$ cat src/rtl/lsu_pkg.sv
`default_nettype none
// ============================================================================
// Module  : lsu_pkg
// Brief   : Shared constants for the DMEM load/store unit: RV32I width/sign
//           codes, FSM state encoding and DMEM word geometry.
// Revision: 1.0 - initial release
// ============================================================================
package lsu_pkg;

    // RV32I funct3 width/sign codes for loads and stores
    localparam logic [2:0] F3_B  = 3'b000;
    localparam logic [2:0] F3_H  = 3'b001;
    localparam logic [2:0] F3_W  = 3'b010;
    localparam logic [2:0] F3_BU = 3'b100;
    localparam logic [2:0] F3_HU = 3'b101;

    // DMEM is word-only; every access touches one 4-byte word
    localparam int DMEM_WORD_BYTES = 4;

    // FSM state encoding
    localparam logic [1:0] S_IDLE = 2'd0;
    localparam logic [1:0] S_RD   = 2'd1;
    localparam logic [1:0] S_WR   = 2'd2;
    localparam logic [1:0] S_DONE = 2'd3;

    // Unused funct3 codes, and unsigned widths on stores, are not legal accesses
    function automatic logic f3_illegal(input logic we, input logic [2:0] f3);
        logic bad;
        bad = (f3 == 3'b011) || (f3 == 3'b110) || (f3 == 3'b111);
        if (we && ((f3 == F3_BU) || (f3 == F3_HU))) begin
            bad = 1'b1;
        end
        return bad;
    endfunction

endpackage
`default_nettype wire

$ cat src/rtl/lsu_align.sv
`default_nettype none
// ============================================================================
// Module  : lsu_align
// Brief   : Combinational lane logic for the load/store unit. Extracts and
//           extends the addressed byte/half of a DMEM word for loads, and
//           merges store data into a read word for sub-word stores.
// Revision: 1.0 - initial release
// ============================================================================
module lsu_align
    import lsu_pkg::*;
(
    input  logic [2:0]  i_funct3,
    input  logic [1:0]  i_addr_lo,
    input  logic [31:0] i_word,
    input  logic [31:0] i_wdata,
    output logic [31:0] o_load,
    output logic [31:0] o_store
);

    logic [7:0]  w_byte;
    logic [15:0] w_half;

    // Little-endian lane selection: byte k at bits [8k+7:8k], half at addr[1]
    assign w_byte = i_word[{i_addr_lo, 3'b000} +: 8];
    assign w_half = i_word[{i_addr_lo[1], 4'b0000} +: 16];

    // Load value: sign- or zero-extend the selected lane
    always_comb begin
        o_load = 32'h0;
        case (i_funct3)
            F3_B:    o_load = {{24{w_byte[7]}}, w_byte};
            F3_H:    o_load = {{16{w_half[15]}}, w_half};
            F3_W:    o_load = i_word;
            F3_BU:   o_load = {24'h0, w_byte};
            F3_HU:   o_load = {16'h0, w_half};
            default: o_load = 32'h0;
        endcase
    end

    // Store word: replace only the addressed lane(s); full words pass straight through
    always_comb begin
        o_store = i_word;
        case (i_funct3)
            F3_B:    o_store[{i_addr_lo, 3'b000} +: 8]     = i_wdata[7:0];
            F3_H:    o_store[{i_addr_lo[1], 4'b0000} +: 16] = i_wdata[15:0];
            default: o_store = i_wdata;
        endcase
    end

endmodule
`default_nettype wire

$ cat src/rtl/dmem_lsu.sv
`default_nettype none
// ============================================================================
// Module  : dmem_lsu
// Brief   : Load/store initiator between the CPU datapath and a word-only
//           DMEM. Handles byte/half/word loads and stores, using
//           read-modify-write for sub-word stores, and rejects illegal,
//           misaligned or out-of-range accesses without touching memory.
// Revision: 1.0 - initial release
// ============================================================================
module dmem_lsu
    import lsu_pkg::*;
#(
    parameter int MEM_WORDS = 64
) (
    input  logic        clk,
    input  logic        reset,
    input  logic        req,
    input  logic        we,
    input  logic [2:0]  funct3,
    input  logic [31:0] addr,
    input  logic [31:0] wdata,
    output logic        ready,
    output logic        done,
    output logic        err,
    output logic [31:0] rdata,
    output logic        MemRead,
    output logic        MemWrite,
    output logic [31:0] Address,
    output logic [31:0] writeData,
    input  logic [31:0] readData
);

    // One past the last legal byte address; 33 bits so the limit cannot wrap
    localparam logic [32:0] c_MEM_BYTES = 33'(MEM_WORDS * DMEM_WORD_BYTES);

    logic [1:0]  r_state;
    logic [1:0]  w_next_state;
    logic        r_we;
    logic [2:0]  r_funct3;
    logic [31:0] r_addr;
    logic [31:0] r_wdata;
    logic [31:0] r_word;
    logic        r_err;

    logic        w_illegal;
    logic        w_misaligned;
    logic        w_out_of_range;
    logic        w_fault;
    logic [31:0] w_load;
    logic [31:0] w_store;

    // Request checks evaluated on the live inputs so the verdict is captured at accept
    always_comb begin
        w_illegal      = f3_illegal(we, funct3);
        w_misaligned   = ((funct3 == F3_H) || (funct3 == F3_HU)) ? addr[0]
                       : (funct3 == F3_W) ? (addr[1:0] != 2'b00)
                       : 1'b0;
        w_out_of_range = ({1'b0, addr} >= c_MEM_BYTES);
        w_fault        = w_illegal || w_misaligned || w_out_of_range;
    end

    // Next-state: sub-word stores read first, full-word stores write directly
    always_comb begin
        w_next_state = r_state;
        case (r_state)
            S_IDLE: begin
                if (req) begin
                    if (w_fault) begin
                        w_next_state = S_DONE;
                    end else if (we && (funct3 == F3_W)) begin
                        w_next_state = S_WR;
                    end else begin
                        w_next_state = S_RD;
                    end
                end
            end
            S_RD:    w_next_state = r_we ? S_WR : S_DONE;
            S_WR:    w_next_state = S_DONE;
            S_DONE:  w_next_state = S_IDLE;
            default: w_next_state = S_IDLE;
        endcase
    end

    // State register; reset drops any access in flight
    always_ff @(posedge clk) begin
        if (reset) begin
            r_state <= S_IDLE;
        end else begin
            r_state <= w_next_state;
        end
    end

    // Capture the request at accept and the DMEM word at the end of RD
    always_ff @(posedge clk) begin
        if (reset) begin
            r_we     <= 1'b0;
            r_funct3 <= 3'b000;
            r_addr   <= 32'h0;
            r_wdata  <= 32'h0;
            r_word   <= 32'h0;
            r_err    <= 1'b0;
        end else begin
            if ((r_state == S_IDLE) && req) begin
                r_we     <= we;
                r_funct3 <= funct3;
                r_addr   <= addr;
                r_wdata  <= wdata;
                r_err    <= w_fault;
            end
            if (r_state == S_RD) begin
                r_word <= readData;
            end
        end
    end

    lsu_align u_align (
        .i_funct3  (r_funct3),
        .i_addr_lo (r_addr[1:0]),
        .i_word    (r_word),
        .i_wdata   (r_wdata),
        .o_load    (w_load),
        .o_store   (w_store)
    );

    // Moore outputs from state and captured request; buses idle at zero
    always_comb begin
        ready     = (r_state == S_IDLE);
        done      = (r_state == S_DONE);
        err       = (r_state == S_DONE) && r_err;
        rdata     = ((r_state == S_DONE) && !r_we && !r_err) ? w_load : 32'h0;
        MemRead   = (r_state == S_RD);
        MemWrite  = (r_state == S_WR);
        Address   = ((r_state == S_RD) || (r_state == S_WR)) ? {r_addr[31:2], 2'b00} : 32'h0;
        writeData = (r_state == S_WR) ? w_store : 32'h0;
    end

endmodule
`default_nettype wire

$ cat config.mk
export PLATFORM = asap7
export DESIGN_NAME = dmem_lsu
export DESIGN_NICKNAME = d
export VERILOG_FILES = /design/src/rtl/lsu_pkg.sv /design/src/rtl/lsu_align.sv /design/src/rtl/dmem_lsu.sv
export SDC_FILE = /design/constraint.sdc
export NUM_CORES = 1
export LEC_CHECK = 0
export BUFFER_PORTS_ARGS = -buffer_cell BUFx2_ASAP7_75t_R
export CAP_MARGIN = 30
export CORE_MARGIN = 0.75
export CORE_UTILIZATION = 39
export CORNER = TC
export DETAILED_ROUTE_END_ITERATION = 16
export PLACE_DENSITY = 0.64
export SYNTH_ARGS = -nofsm -noshare
export SYNTH_HDL_FRONTEND = slang
export SYNTH_HIERARCHICAL = 1
export SYNTH_MINIMUM_KEEP_SIZE = 0
export SYNTH_SLANG_ARGS = --single-unit
export TNS_END_PERCENT = 50
$ cat constraint.sdc
# times in ps, capacitances in fF
create_clock -name clk -period 440 [get_ports clk]
set_clock_uncertainty 5 [all_clocks]
set_input_delay 44 -clock clk [delete_from_list [all_inputs] [get_ports clk]]
set_output_delay 44 -clock clk [all_outputs]
set_load 0.5 [all_outputs]
==> Word-level counts from Yosys, hierarchy flattened <==
Index checks and enable logic that the tools add are counted.
{ "totals": {"ff_bits": 103, "inputBits": 103, "wordCells": 64} }
{ "op_classes": {"n_addsub": 2, "n_lt_le_gt_ge": 1, "eq_ne": 15, "n_shift": 6, "n_mux": 15, "reduce_logical": 18} }
{ "op_table": {"columns": ["operator", "n"], "rows": [
  ["case mux 32 bit (5 select lines)", 1],
  ["2-to-1 mux 32 bit", 3],
  ["bitwise mux 32 bit", 2],
  ["case mux 32 bit (2 select lines)", 1],
  [">= comparator 32 x 9 -> 1 bit (second input constant)", 1],
  ["variable shift 16 x 7 -> 32 bit (first input constant)", 1],
  ["variable shift 8 x 7 -> 32 bit (first input constant)", 1],
  ["variable part select 16 x 7 -> 32 bit", 1],
  ["variable part select 32 x 6 -> 16 bit", 1],
  ["variable part select 32 x 6 -> 8 bit", 1],
  ["variable part select 8 x 7 -> 32 bit", 1],
  ["== test 3 bit (second input constant)", 6],
  ["negator 5 -> 7 bit", 2],
  ["== test 3 x 2 -> 1 bit (second input constant)", 3],
  ["case mux 2 bit (4 select lines)", 1],
  ["logical OR 1 bit", 7],
  ["== test 3 x 1 -> 1 bit (second input constant)", 2],
  ["logical AND 1 bit", 6],
  ["2-to-1 mux 2 bit", 3],
  ["== test 2 bit (second input constant)", 2],
  ["2-to-1 mux 1 bit", 4],
  ["logical NOT 3 bit", 1],
  ["== test 2 x 1 -> 1 bit (second input constant)", 1],
  ["logical NOT 1 bit", 2],
  ["3 further kinds", 3]
]} }

==> Depth between registers and ports, before layout <==
Gate-level depths: netlist of run 1.
{ "depth": {"ltp_word": 9, "depth_mapped": 8} }

==> By module <==
The synthesis of run 1 kept the hierarchy.
{ "modules_own_cells": {"columns": ["mod", "n_inst", "cells_per_inst", "area_per_inst_um2", "seq_area_each_um2"], "rows": [
  ["dmem_lsu", 1, 561, 69.576, 30.035],
  ["lsu_align", 1, 225, 23.343, 0.000]
]} }

==> Worst setup path before layout of run 1 <==
Ideal clock, no wire load.
{ "synth_path": {"path_kind": "register -> output", "from": "reg r_addr[1]", "to": "out rdata[11]", "arrival_ps": 247.8, "t_required_ps": 391.0, "setup_slack_ps": 143.2, "stages_incl_launch_ff": 8, "path_buffers": 1, "cell_sequence": "DFFHQNx1 INVx1 AND2x4 AO21x2 AO32x2 BUFx6f AO221x2 AND2x2"} }
{ "synth_via": {"elab_chain_cells": 3, "word_cells_on_any_way": 4, "cone_classes": "2 x shift; 2 x mux"} }
{ "synth_lines": {"columns": ["element", "line_no", "rtl"], "rows": [
  ["start: declaration", "dmem_lsu.sv:40", "logic [31:0] r_addr;"],
  ["start signal: assignment", "dmem_lsu.sv:106", "r_addr <= addr;"],
  ["variable part select 32 x 6 -> 16 bit or variable part select 32 x 6 -> 8 bit (tied branches)", "lsu_align.sv:25, lsu_align.sv:24", null],
  ["case mux 32 bit (5 select lines) (*)", "lsu_align.sv:30", "case (i_funct3)"],
  ["named net w_load[11]", "dmem_lsu.sv:49", "logic [31:0] w_load;"],
  ["2-to-1 mux 32 bit (*)", "dmem_lsu.sv:130", "rdata = ((r_state == S_DONE) && !r_we && !r_err) ? w_load : 32'h0;"],
  ["end: declaration", "dmem_lsu.sv:25", "output logic [31:0] rdata,"]
]} }
Mark *: on every way through the listed nets, which the timed path passes. The rest lies on a longest branch.

==> Worst setup path in the final report of run 1 <==
{ "layout_path": {"from": "reg r_word[31]", "to": "out rdata[15]"} }
{ "layout_via": {"elab_chain_cells": 3, "word_cells_on_any_way": 4, "cone_classes": "2 x shift; 2 x mux"} }
{ "layout_lines": {"columns": ["element", "line_no", "rtl"], "rows": [
  ["start: declaration", "dmem_lsu.sv:42", "logic [31:0] r_word;"],
  ["start signal: assignment", "dmem_lsu.sv:111", "r_word <= readData;"],
  ["variable part select 32 x 6 -> 16 bit or variable part select 32 x 6 -> 8 bit (tied branches)", "lsu_align.sv:25, lsu_align.sv:24", null],
  ["case mux 32 bit (5 select lines) (*)", "lsu_align.sv:30", null],
  ["named net w_load[15]", "dmem_lsu.sv:49", null],
  ["2-to-1 mux 32 bit (*)", "dmem_lsu.sv:130", null]
]} }
Marked as above.

==> results of run 1 <==
-- metal layers --
layer	up-vias	track usage
M1	3261	-
M2	4472	0.247
M3	588	0.212
M4	108	0.0367
M5	0	0.0299
M6	0	0
M7	-	0
-- worst max-delay path: cells and delay by family (launching register included) --
family / cells / cell delay (ps)
DFF: 1 / 56
AOI/OAI and AO/OA: 3 / 158
and+or+nand+nor: 2 / 51
buffers and inverters: 2 / 43
-- area by class of cell --
| cell class | count | area, sq um | share of cell area |
|---|---|---|---|
| clock buffers | 10 | 1.36 | 0.0119 |
| multi-input cells | 524 | 53.4 | 0.468 |
| inverters | 79 | 3.53 | 0.0310 |
| tie cells | 2 | 0.0875 | 0.000768 |
| repair buffers | 286 | 21.2 | 0.186 |
| clock inverters | 6 | 1.12 | 0.00985 |
| well taps | 112 | 3.27 | 0.0287 |
| flip-flops and latches | 103 | 30.0 | 0.264 |
-- kinds of logic (layout without fill, tap and decap cells) --
family	after synthesis	in the layout
AOI/OAI and AO/OA	272	273
and+or+nand+nor	251	251
buffers and inverters	159	381
DFF	103	103
other	1	2
-- synth_stat cells --
master and n:
AND2x4 2, DFFHQNx1 103, NOR2x1 39, OA211x2 120, BUFx6f 3, BUFx4f 1, AO221x2 20, OR2x2 9
AO32x1 1, AND4x1 1, NAND2x1 36, OR5x1 3, OR3x1 37, BUFx3 8, AO21x2 1, AND2x2 54
BUFx2 68, AO222x2 7, TIELOx1 1, OR4x2 4, OR4x1 2, AO221x1 20, INVx1 79, AND3x1 63
OA21x2 12, AO32x2 1, AO21x1 90, NAND2x2 1
-- state kept, by name, summed over array words and instances, names as in the netlist --
register and flops:
r_addr 32, r_wdata 32, r_word 32, r_funct3 3, r_state 2, r_err 1
r_we 1
-- through the flow --
step | cells | utilization | power (mW) | worst slack [ps]
2_1_floorplan | 787 | - | 0.607 | 143
3_3_place_gp | 1038 | 0.457 | 0.659 | 57.6
3_5_place_dp | 1038 | 0.457 | 0.659 | 48.4
4_1_cts | 1121 | 0.489 | 0.843 | 2.54
5_1_grt | 1122 | 0.490 | 0.871 | 1.55
6_report | 1122 | 0.490 | 0.844 | 10.7
-- timing repair --
item,4_1_cts,5_1_grt
gates cloned,1,0
gates resized for setup,2,4
pin swaps,1,0
hold buffers,66,1
setup endpoints to repair,32,36
endpoints found under the hold margin,66,1
-- power breakdown --
group	total (mW)	leakage, nW	switching (mW)	internal [mW]
Combinational	0.320	81.8	0.168	0.152
Clock	0.183	2.68	0.112	0.0702
Sequential	0.342	23.2	0.0158	0.326
Total	0.844	108	0.296	0.548
-- final timing paths --
check	from	to	slack (ps)	depth (start not counted)
worst max-delay path	r_word[31]	rdata[15]	11	7
worst min-delay path	funct3[2]	r_funct3[2]	5	2
worst max register to register	r_state[1]	r_state[0]	128	6
worst min register to register	r_word[0]	r_word[0]	75	2
==> reports/metrics.cfg, run 1 <==
[run_status]
status = completed

[yosys]
synth_xor_area_frac = 0
synthTopCellsByArea = DFFHQNx1 32%, OA211x2 15%, AO21x1 8.5%, AND3x1 5.9%, BUFx2 5.3%
synth-seq-cells = 103
avgSynthCellArea_sq_um = 0.118
synth_comb_area_leader = compound AO/OA/AOI/OAI gates
synth_adder_area_share = 0
yosysTopAreaCell = DFFHQNx1
synth_cell_types = 28
synth-simple-area-share = 0.241
yosysSeqAreaShare = 0.323
netlist_area_sq_um = 92.9
synth_warnings = 33
synthCells = 786
synth_compound_area_frac = 0.331
post-synth-top-area-fraction = 0.323

[floorplan]
initial_core_util = 0.399
fp.coreArea_sq_um = 233
die_area_sq_um = 287
die_x_microns = 16.9
io_pins = 204
die_y_microns = 16.9
num_rows = 56

[critical_path]
required_ps = 391
path_class = reg -> out
crit_path_end_kind = output port
cpMaxStageDelayCell = AO32x2
crit_arrival_ps = 380
crit_chain = INVx1, AND2x4, AO21x2, AO32x2, AO221x2, AND2x2, BUFx2
path_max_fanout = 19
slowest_delay_ps = 68
cp-start-kind = register

[sta]
fmaxAchievable_ghz = 2.33
worst_pin_slew_ps = 186
setup_tns_ps = 0
hold_viol = 0
setup_viol = 0
max_slew_margin = 0.419
final.min_clock_period_ps = 429
finalMaxSlewViolations = 0
fin_crit_sh = 0.976
holdWs_ps = 4.78
rsz0062_at_grt = no

[pwr]
irDropWorstVdd_v = 0.00242
p_leak_nw = 108
cellPowerDensity_nw_per_um2 = 7410

[placed_design]
dp_hpwl_microns = 1850
gp_congestion = 0.598
placed_area_sq_um = 106
io_buffers = 201

[route]
dr_wl_m3_microns = 1240
wl_m4_microns = 272
wire_per_inst_microns = 2.33
routed_wl_microns = 2620
vias = 8429
viasPerCell = 7.51
drt-initial-drc-count = 280
ant_nets = 0
drt_first_pass_iters = 4
drc = 0
m2_length_microns = 1020
highest_layer = M5

[job]
max-cap-violations = 0

[cells_and_area]
final_common_cell = BUFx2
fillers = 1270
syn2layout_area_growth_pct = 22.6
layout_common_cells = 268 x BUFx2, 120 x OA211x2, 102 x DFFHQNx1
fin_area_sq_um = 114
final_nets = 1108
drive_gt1_frac = 0.536
n_antenna_cell = 0

[clock_tree]
cts_root_buf = BUFx4
post-cts-setup-buffer-count = 0
clk_pin_slew_ps = 36
insertion_delay_ps = 68
ctsHtreeMaxLevel = 3
cts.sinks = 103
clk_path_buf_depth = 2
numCtsBuffers = 9
cts_tree = built

[grt]
grt_max_degree = 74
grt_pass1_wl_microns = 3920
grt_overflow = 0
grt_pass1_vias = 7602
track_usage = 0.108

[worst_hold_path]
worst_hold_path_type = in -> reg

Power figures use the tool's default switching activity.
==> run 2, diff against run 1 <==
--- a/config.mk
+++ b/config.mk
@@ -12,6 +12,7 @@
 export CORNER = TC
 export DETAILED_ROUTE_END_ITERATION = 16
 export PLACE_DENSITY = 0.64
+export RECOVER_POWER = 25
 export SYNTH_ARGS = -nofsm -noshare
 export SYNTH_HDL_FRONTEND = slang
 export SYNTH_HIERARCHICAL = 1
==> run 2 against run 1 <==
Cell count unchanged. Critical path depth unchanged. Worst hold slack about the same. Clock-buffer cell count unchanged. Global-route usage unchanged. Worst setup slack unchanged. Sequential power about the same. Cell area about the same. Power about the same. Flip-flop and latch count unchanged. Critical path type unchanged.
==> reports/metrics.cfg, run 2 (synthesized netlist as in run 1, its figures left out) <==
[critical_path]
required_ps = 391  ; about the same
cpLargestDelayFamily = compound AO/OA/AOI/OAI gates
path_max_fanout = 19  ; unchanged
crit_chain = INVx1, AND2x4, AO21x2, AO32x2, AO221x2, AND2x2, BUFx2
cp-start-kind = register
crit_cells = 7  ; unchanged
cpMaxStageDelayCell = AO32x2
crit_start = r_word[31]
path_class = reg -> out
reg2regPathDepth = 6  ; unchanged
crit_path_end_kind = output port
critPathBufInv = 2  ; unchanged
worstReg2RegStart = r_state[1]
crit_arrival_ps = 380  ; about the same
slowest_delay_ps = 68  ; about the same

[sta]
max_slew_margin = 0.418  ; -0.000696
fmaxAchievable_ghz = 2.33  ; unchanged
setup_tns_ps = 0  ; unchanged
hold_viol = 0  ; unchanged
final.min_clock_period_ps = 429  ; unchanged
finalMaxSlewViolations = 0  ; unchanged
setup_viol = 0  ; unchanged
worst_slack_ps = 10.7  ; unchanged
rsz0062_at_grt = no
fin_crit_sh = 0.976  ; unchanged
worst_pin_slew_ps = 186  ; +0.223 ps

[cells_and_area]
drive_gt1_frac = 0.535  ; -0.000990
syn2layout_area_growth_pct = 22.6  ; about the same
n_antenna_cell = 0  ; unchanged
layout_common_cells = 270 x BUFx2, 120 x OA211x2, 103 x DFFHQNx1
fin_area_sq_um = 114  ; about the same
final_nets = 1108  ; unchanged
final_common_cell = BUFx2
top_regs = r_addr x32, r_wdata x32, r_word x32

[clock_tree]
post-cts-setup-buffer-count = 0  ; unchanged
cts_tree = built
clk_path_buf_depth = 2  ; unchanged
insertion_delay_ps = 68  ; about the same
clk_pin_slew_ps = 36  ; about the same
cts_root_buf = BUFx4
cts.sinks = 103  ; unchanged
numCtsBuffers = 9  ; unchanged
ctsHtreeMaxLevel = 3  ; unchanged

[grt]
grt_pass1_vias = 7602  ; unchanged
grt_max_degree = 74  ; unchanged
track_usage = 0.108  ; unchanged
grt_pass1_wl_microns = 3920  ; unchanged
grt_overflow = 0  ; unchanged

[route]
dr_wl_m3_microns = 1240  ; unchanged
wl_m4_microns = 272  ; unchanged
routed_wl_microns = 2620  ; unchanged
drc = 0  ; unchanged
wire_per_inst_microns = 2.33  ; unchanged
vias = 8429  ; unchanged
ant_nets = 0  ; unchanged
m2_length_microns = 1020  ; unchanged
drt-initial-drc-count = 280  ; unchanged
drt_first_pass_iters = 4  ; unchanged
viasPerCell = 7.51  ; unchanged

[pwr]
cellPowerDensity_nw_per_um2 = 7410  ; about the same
p_leak_nw = 108  ; -0.13%
irDropWorstVdd_v = 0.00242  ; about the same

[placed_design]
gp_congestion = 0.598  ; unchanged
pre_cts_slack_ps = 48.4  ; unchanged
placed_area_sq_um = 106  ; unchanged
dp_hpwl_microns = 1850  ; unchanged
io_buffers = 201  ; unchanged

[job]
max-cap-violations = 0  ; unchanged

[floorplan]
die_x_microns = 16.9  ; unchanged
io_pins = 204  ; unchanged
num_rows = 56  ; unchanged
initial_core_util = 0.399  ; unchanged
die_y_microns = 16.9  ; unchanged
fp.coreArea_sq_um = 233  ; unchanged
die_area_sq_um = 287  ; unchanged

[worst_hold_path]
min_path_cells = 2  ; unchanged
worst_hold_path_type = in -> reg
hold_start = funct3[2]

[run_status]
status = completed

==> run 2: changes by cell type in the layout (fill, tap and decap cells not counted) <==
cell      before  now
BUFx3         17   15
DFFHQNx2       1    0
DFFHQNx1     102  103
BUFx2        268  270
==> run 2: metal layers <==
| metal | vias up | share of wire | GRT usage |
|---|---|---|---|
| M2 | 4472 | 0.39 | 0.247 |
| M7 | - | 0 | 0 |
| M4 | 108 | 0.10 | 0.0367 |
| M3 | 588 | 0.47 | 0.212 |
| M6 | 0 | 0 | 0 |
| M1 | 3261 | - | - |
| M5 | 0 | 0.032 | 0.0299 |
==> run 2: area by class of cell <==
type / instances / area, sq um
flip-flops and latches: 103 / 30.0
well taps: 112 / 3.27
clock inverters: 6 / 1.12
tie cells: 2 / 0.0875
clock buffers: 10 / 1.36
fillers: 1270 / 119
inverters: 79 / 3.53
repair buffers: 286 / 21.1
multi-input cells: 524 / 53.4
==> run 2: where the power goes <==
| group | switching, mW | internal, mW |
|---|---|---|
| clock network | 0.112 | 0.0702 |
| registers | 0.0158 | 0.326 |
| logic | 0.167 | 0.152 |
==> run 2: stage by stage <==
stage / hold slack, ps / power, mW / utilization / cells
3_5_place_dp: 74.1 / 0.659 / 0.457 / 1038
5_1_grt: 0.166 / 0.870 / 0.490 / 1122
3_3_place_gp: 74.3 / 0.659 / 0.457 / 1038
6_report: 4.78 / 0.844 / 0.490 / 1122
4_1_cts: 0.00363 / 0.843 / 0.489 / 1121
2_1_floorplan: 58.4 / 0.607 / - / 787
==> run 2: path summary, 6_finish.rpt <==
path / slack (ps) / endpoint
min: 5 / r_funct3[2]
max: 11 / rdata[15]
max reg2reg: 110 / r_state[0]
min reg2reg: 75 / r_word[0]
==> run 2: repair_timing <==
item	in CTS	in global routing
gates cloned	1	0
pin swaps	1	0
hold buffers	66	1
resized for setup	2	4
endpoints found under the setup margin	32	36
hold endpoints to repair	66	1
==> run 2: worst register-to-register path, delay by kind of cell (launching register included) <==
kind                   cells  stage delay (ps)
DFF                        1               76
and+or+nand+nor            2               69
buffers and inverters      2              101
AOI/OAI and AO/OA          2               81
==> run 3, diff against run 2 <==
==> constraint.sdc (replaced) <==
# times in ps, capacitances in fF
create_clock -name clk -period 510 [get_ports clk]
set_clock_uncertainty 5 [all_clocks]
set_input_delay 51 -clock clk [delete_from_list [all_inputs] [get_ports clk]]
set_output_delay 51 -clock clk [all_outputs]
set_load 0.5 [all_outputs]
==> run 3 against run 2 <==
Register-to-register slack better by 42 ps. Sequential share of layout area is 0.91 points higher. Critical path type unchanged. Cell area is 3.3% lower. Clock-buffer cell count is 1 higher. Non-clock buffer count is 51 lower. Cell count is 4.5% lower. Largest power group unchanged. Clock power is 9% lower. Worst hold slack better by 0.10 ps. Largest cell class unchanged. Routed wire length is 0.27% lower. Critical endpoint is now rdata[5]. Sequential power is 13% lower.
==> reports/metrics.cfg, run 3 (synthesized netlist as in run 1, its figures left out) <==
[run_status]
status = completed

[route]
drt-initial-drc-count = 325  ; +16%
vias = 8204  ; -2.7%
drt_first_pass_iters = 4  ; unchanged
wl_m4_microns = 310  ; +14%
viasPerCell = 7.66  ; +2.0%
ant_nets = 0  ; unchanged
m2_length_microns = 991  ; -2.9%
wire_per_inst_microns = 2.44  ; +4.5%
dr_wl_m3_microns = 1210  ; -2.4%
highest_layer = M5
drc = 0  ; unchanged
routed_wl_microns = 2610  ; -0.27%

[worst_hold_path]
whs_endpoint = r_addr[28]
min_path_cells = 2  ; unchanged
worst_hold_path_type = in -> reg
hold_start = addr[28]

[pwr]
p_leak_nw = 104  ; -3.7%
power.total_mw = 0.730  ; -13%
irDropWorstVdd_v = 0.00223  ; -7.9%
cellPowerDensity_nw_per_um2 = 6630  ; -11%

[grt]
grt_pass1_wl_microns = 3840  ; -1.9%
grt_pass1_vias = 7286  ; -4.2%
track_usage = 0.106  ; -0.00188
grt_max_degree = 70  ; -5.4%
grt_overflow = 0  ; unchanged

[placed_design]
dp_hpwl_microns = 1860  ; +0.42%
dp_cells = 1031  ; -0.67%
placed_area_sq_um = 106  ; -0.63%
gp_congestion = 0.597  ; about the same
io_buffers = 201  ; unchanged
pre_cts_slack_ps = 97.3  ; +48.9 ps

[critical_path]
reg2regPathDepth = 5  ; -1
path_class = reg -> out
cp-start-kind = register
r2r_setup_slack_ps = 152  ; +42 ps
crit_path_end_kind = output port
worstReg2RegStart = r_state[0]
required_ps = 454  ; +63 ps
crit_arrival_ps = 438  ; +58 ps
path_max_fanout = 25  ; +6
rr_endpoint = r_addr[11]

[floorplan]
initial_core_util = 0.399  ; unchanged
die_y_microns = 16.9  ; unchanged
num_rows = 56  ; unchanged
io_pins = 204  ; unchanged
die_x_microns = 16.9  ; unchanged
die_area_sq_um = 287  ; unchanged
fp.coreArea_sq_um = 233  ; unchanged

[clock_tree]
cts_root_buf = BUFx4
clk_pin_slew_ps = 33  ; -3 ps
clk_path_buf_depth = 2  ; unchanged
post-cts-setup-buffer-count = 0  ; unchanged
cts_tree = built
insertion_delay_ps = 68  ; about the same
ctsHtreeMaxLevel = 3  ; unchanged
numCtsBuffers = 9  ; unchanged
cts.sinks = 103  ; unchanged

[cells_and_area]
final_core_util = 0.473  ; -0.0164
syn2layout_area_growth_pct = 18.5
n_antenna_cell = 0  ; unchanged
fin_area_sq_um = 110  ; -3.3%
fin_cells = 1071  ; -4.5%
top_regs = r_addr x32, r_wdata x32, r_word x32
final_common_cell = BUFx2
layout_common_cells = 227 x BUFx2, 120 x OA211x2, 103 x DFFHQNx1
drive_gt1_frac = 0.505  ; -0.0300
final_nets = 1057  ; -4.6%

[sta]
finalMaxSlewViolations = 0  ; unchanged
fin_crit_sh = 0.969
final.min_clock_period_ps = 494
fmaxAchievable_ghz = 2.02
setup_tns_ps = 0  ; unchanged
rsz0062_at_grt = no
hold_viol = 0  ; unchanged
worst_slack_ps = 16.1  ; +5.39 ps
setup_viol = 0  ; unchanged
max_slew_margin = 0.355  ; -0.0636
worst_pin_slew_ps = 207  ; +20.4 ps
holdWs_ps = 4.88  ; +0.100 ps

[job]
max-cap-violations = 0  ; unchanged

==> run 3: repair_timing <==
action,4_1_cts,5_1_grt
hold endpoints to repair,0,23
hold buffers,0,23
resized for setup,0,0
setup endpoints to repair,0,6
==> run 3: worst max-delay path: stages (launching register included) <==
cell	delay (ps)
DFFHQNx1	53
INVx1	60
INVx1	34
AND3x1	73
AO21x1	57
AO222x2	48
AND2x2	21
BUFx2	21
==> run 3: metal layers <==
metal,track usage,vias up
M6,0,0
M3,0.201,620
M1,-,3159
M2,0.243,4317
M4,0.0416,108
M5,0.0335,0
M7,0,-
==> run 3: how the worst max path moves through the flow <==
stage	from	slack [ps]	depth (start not counted)	endpoint
6_report	r_funct3[0]	16	7	rdata[5]
5_1_grt	r_funct3[0]	3	7	rdata[3]
4_1_cts	r_addr[1]	17	7	rdata[18]
3_5_place_dp	r_addr[1]	97	7	rdata[18]
3_3_place_gp	r_funct3[0]	104	7	rdata[3]
2_1_floorplan	r_addr[1]	206	7	rdata[11]
==> run 3: area by class of cell <==
type | instances | area [sq um]
Fill cell | 1285 | 123
Tap cell | 112 | 3.27
Inverter | 79 | 3.48
Timing Repair Buffer | 235 | 17.2
Clock inverter | 5 | 0.904
Sequential cell | 103 | 30.0
Multi-Input combinational cell | 524 | 53.3
Clock buffer | 11 | 1.79
Tie cell | 2 | 0.0875
==> run 3: power breakdown <==
| group | switching (mW) | internal (mW) |
|---|---|---|
| Combinational | 0.142 | 0.125 |
| Clock | 0.0904 | 0.0770 |
| Sequential | 0.0148 | 0.281 |
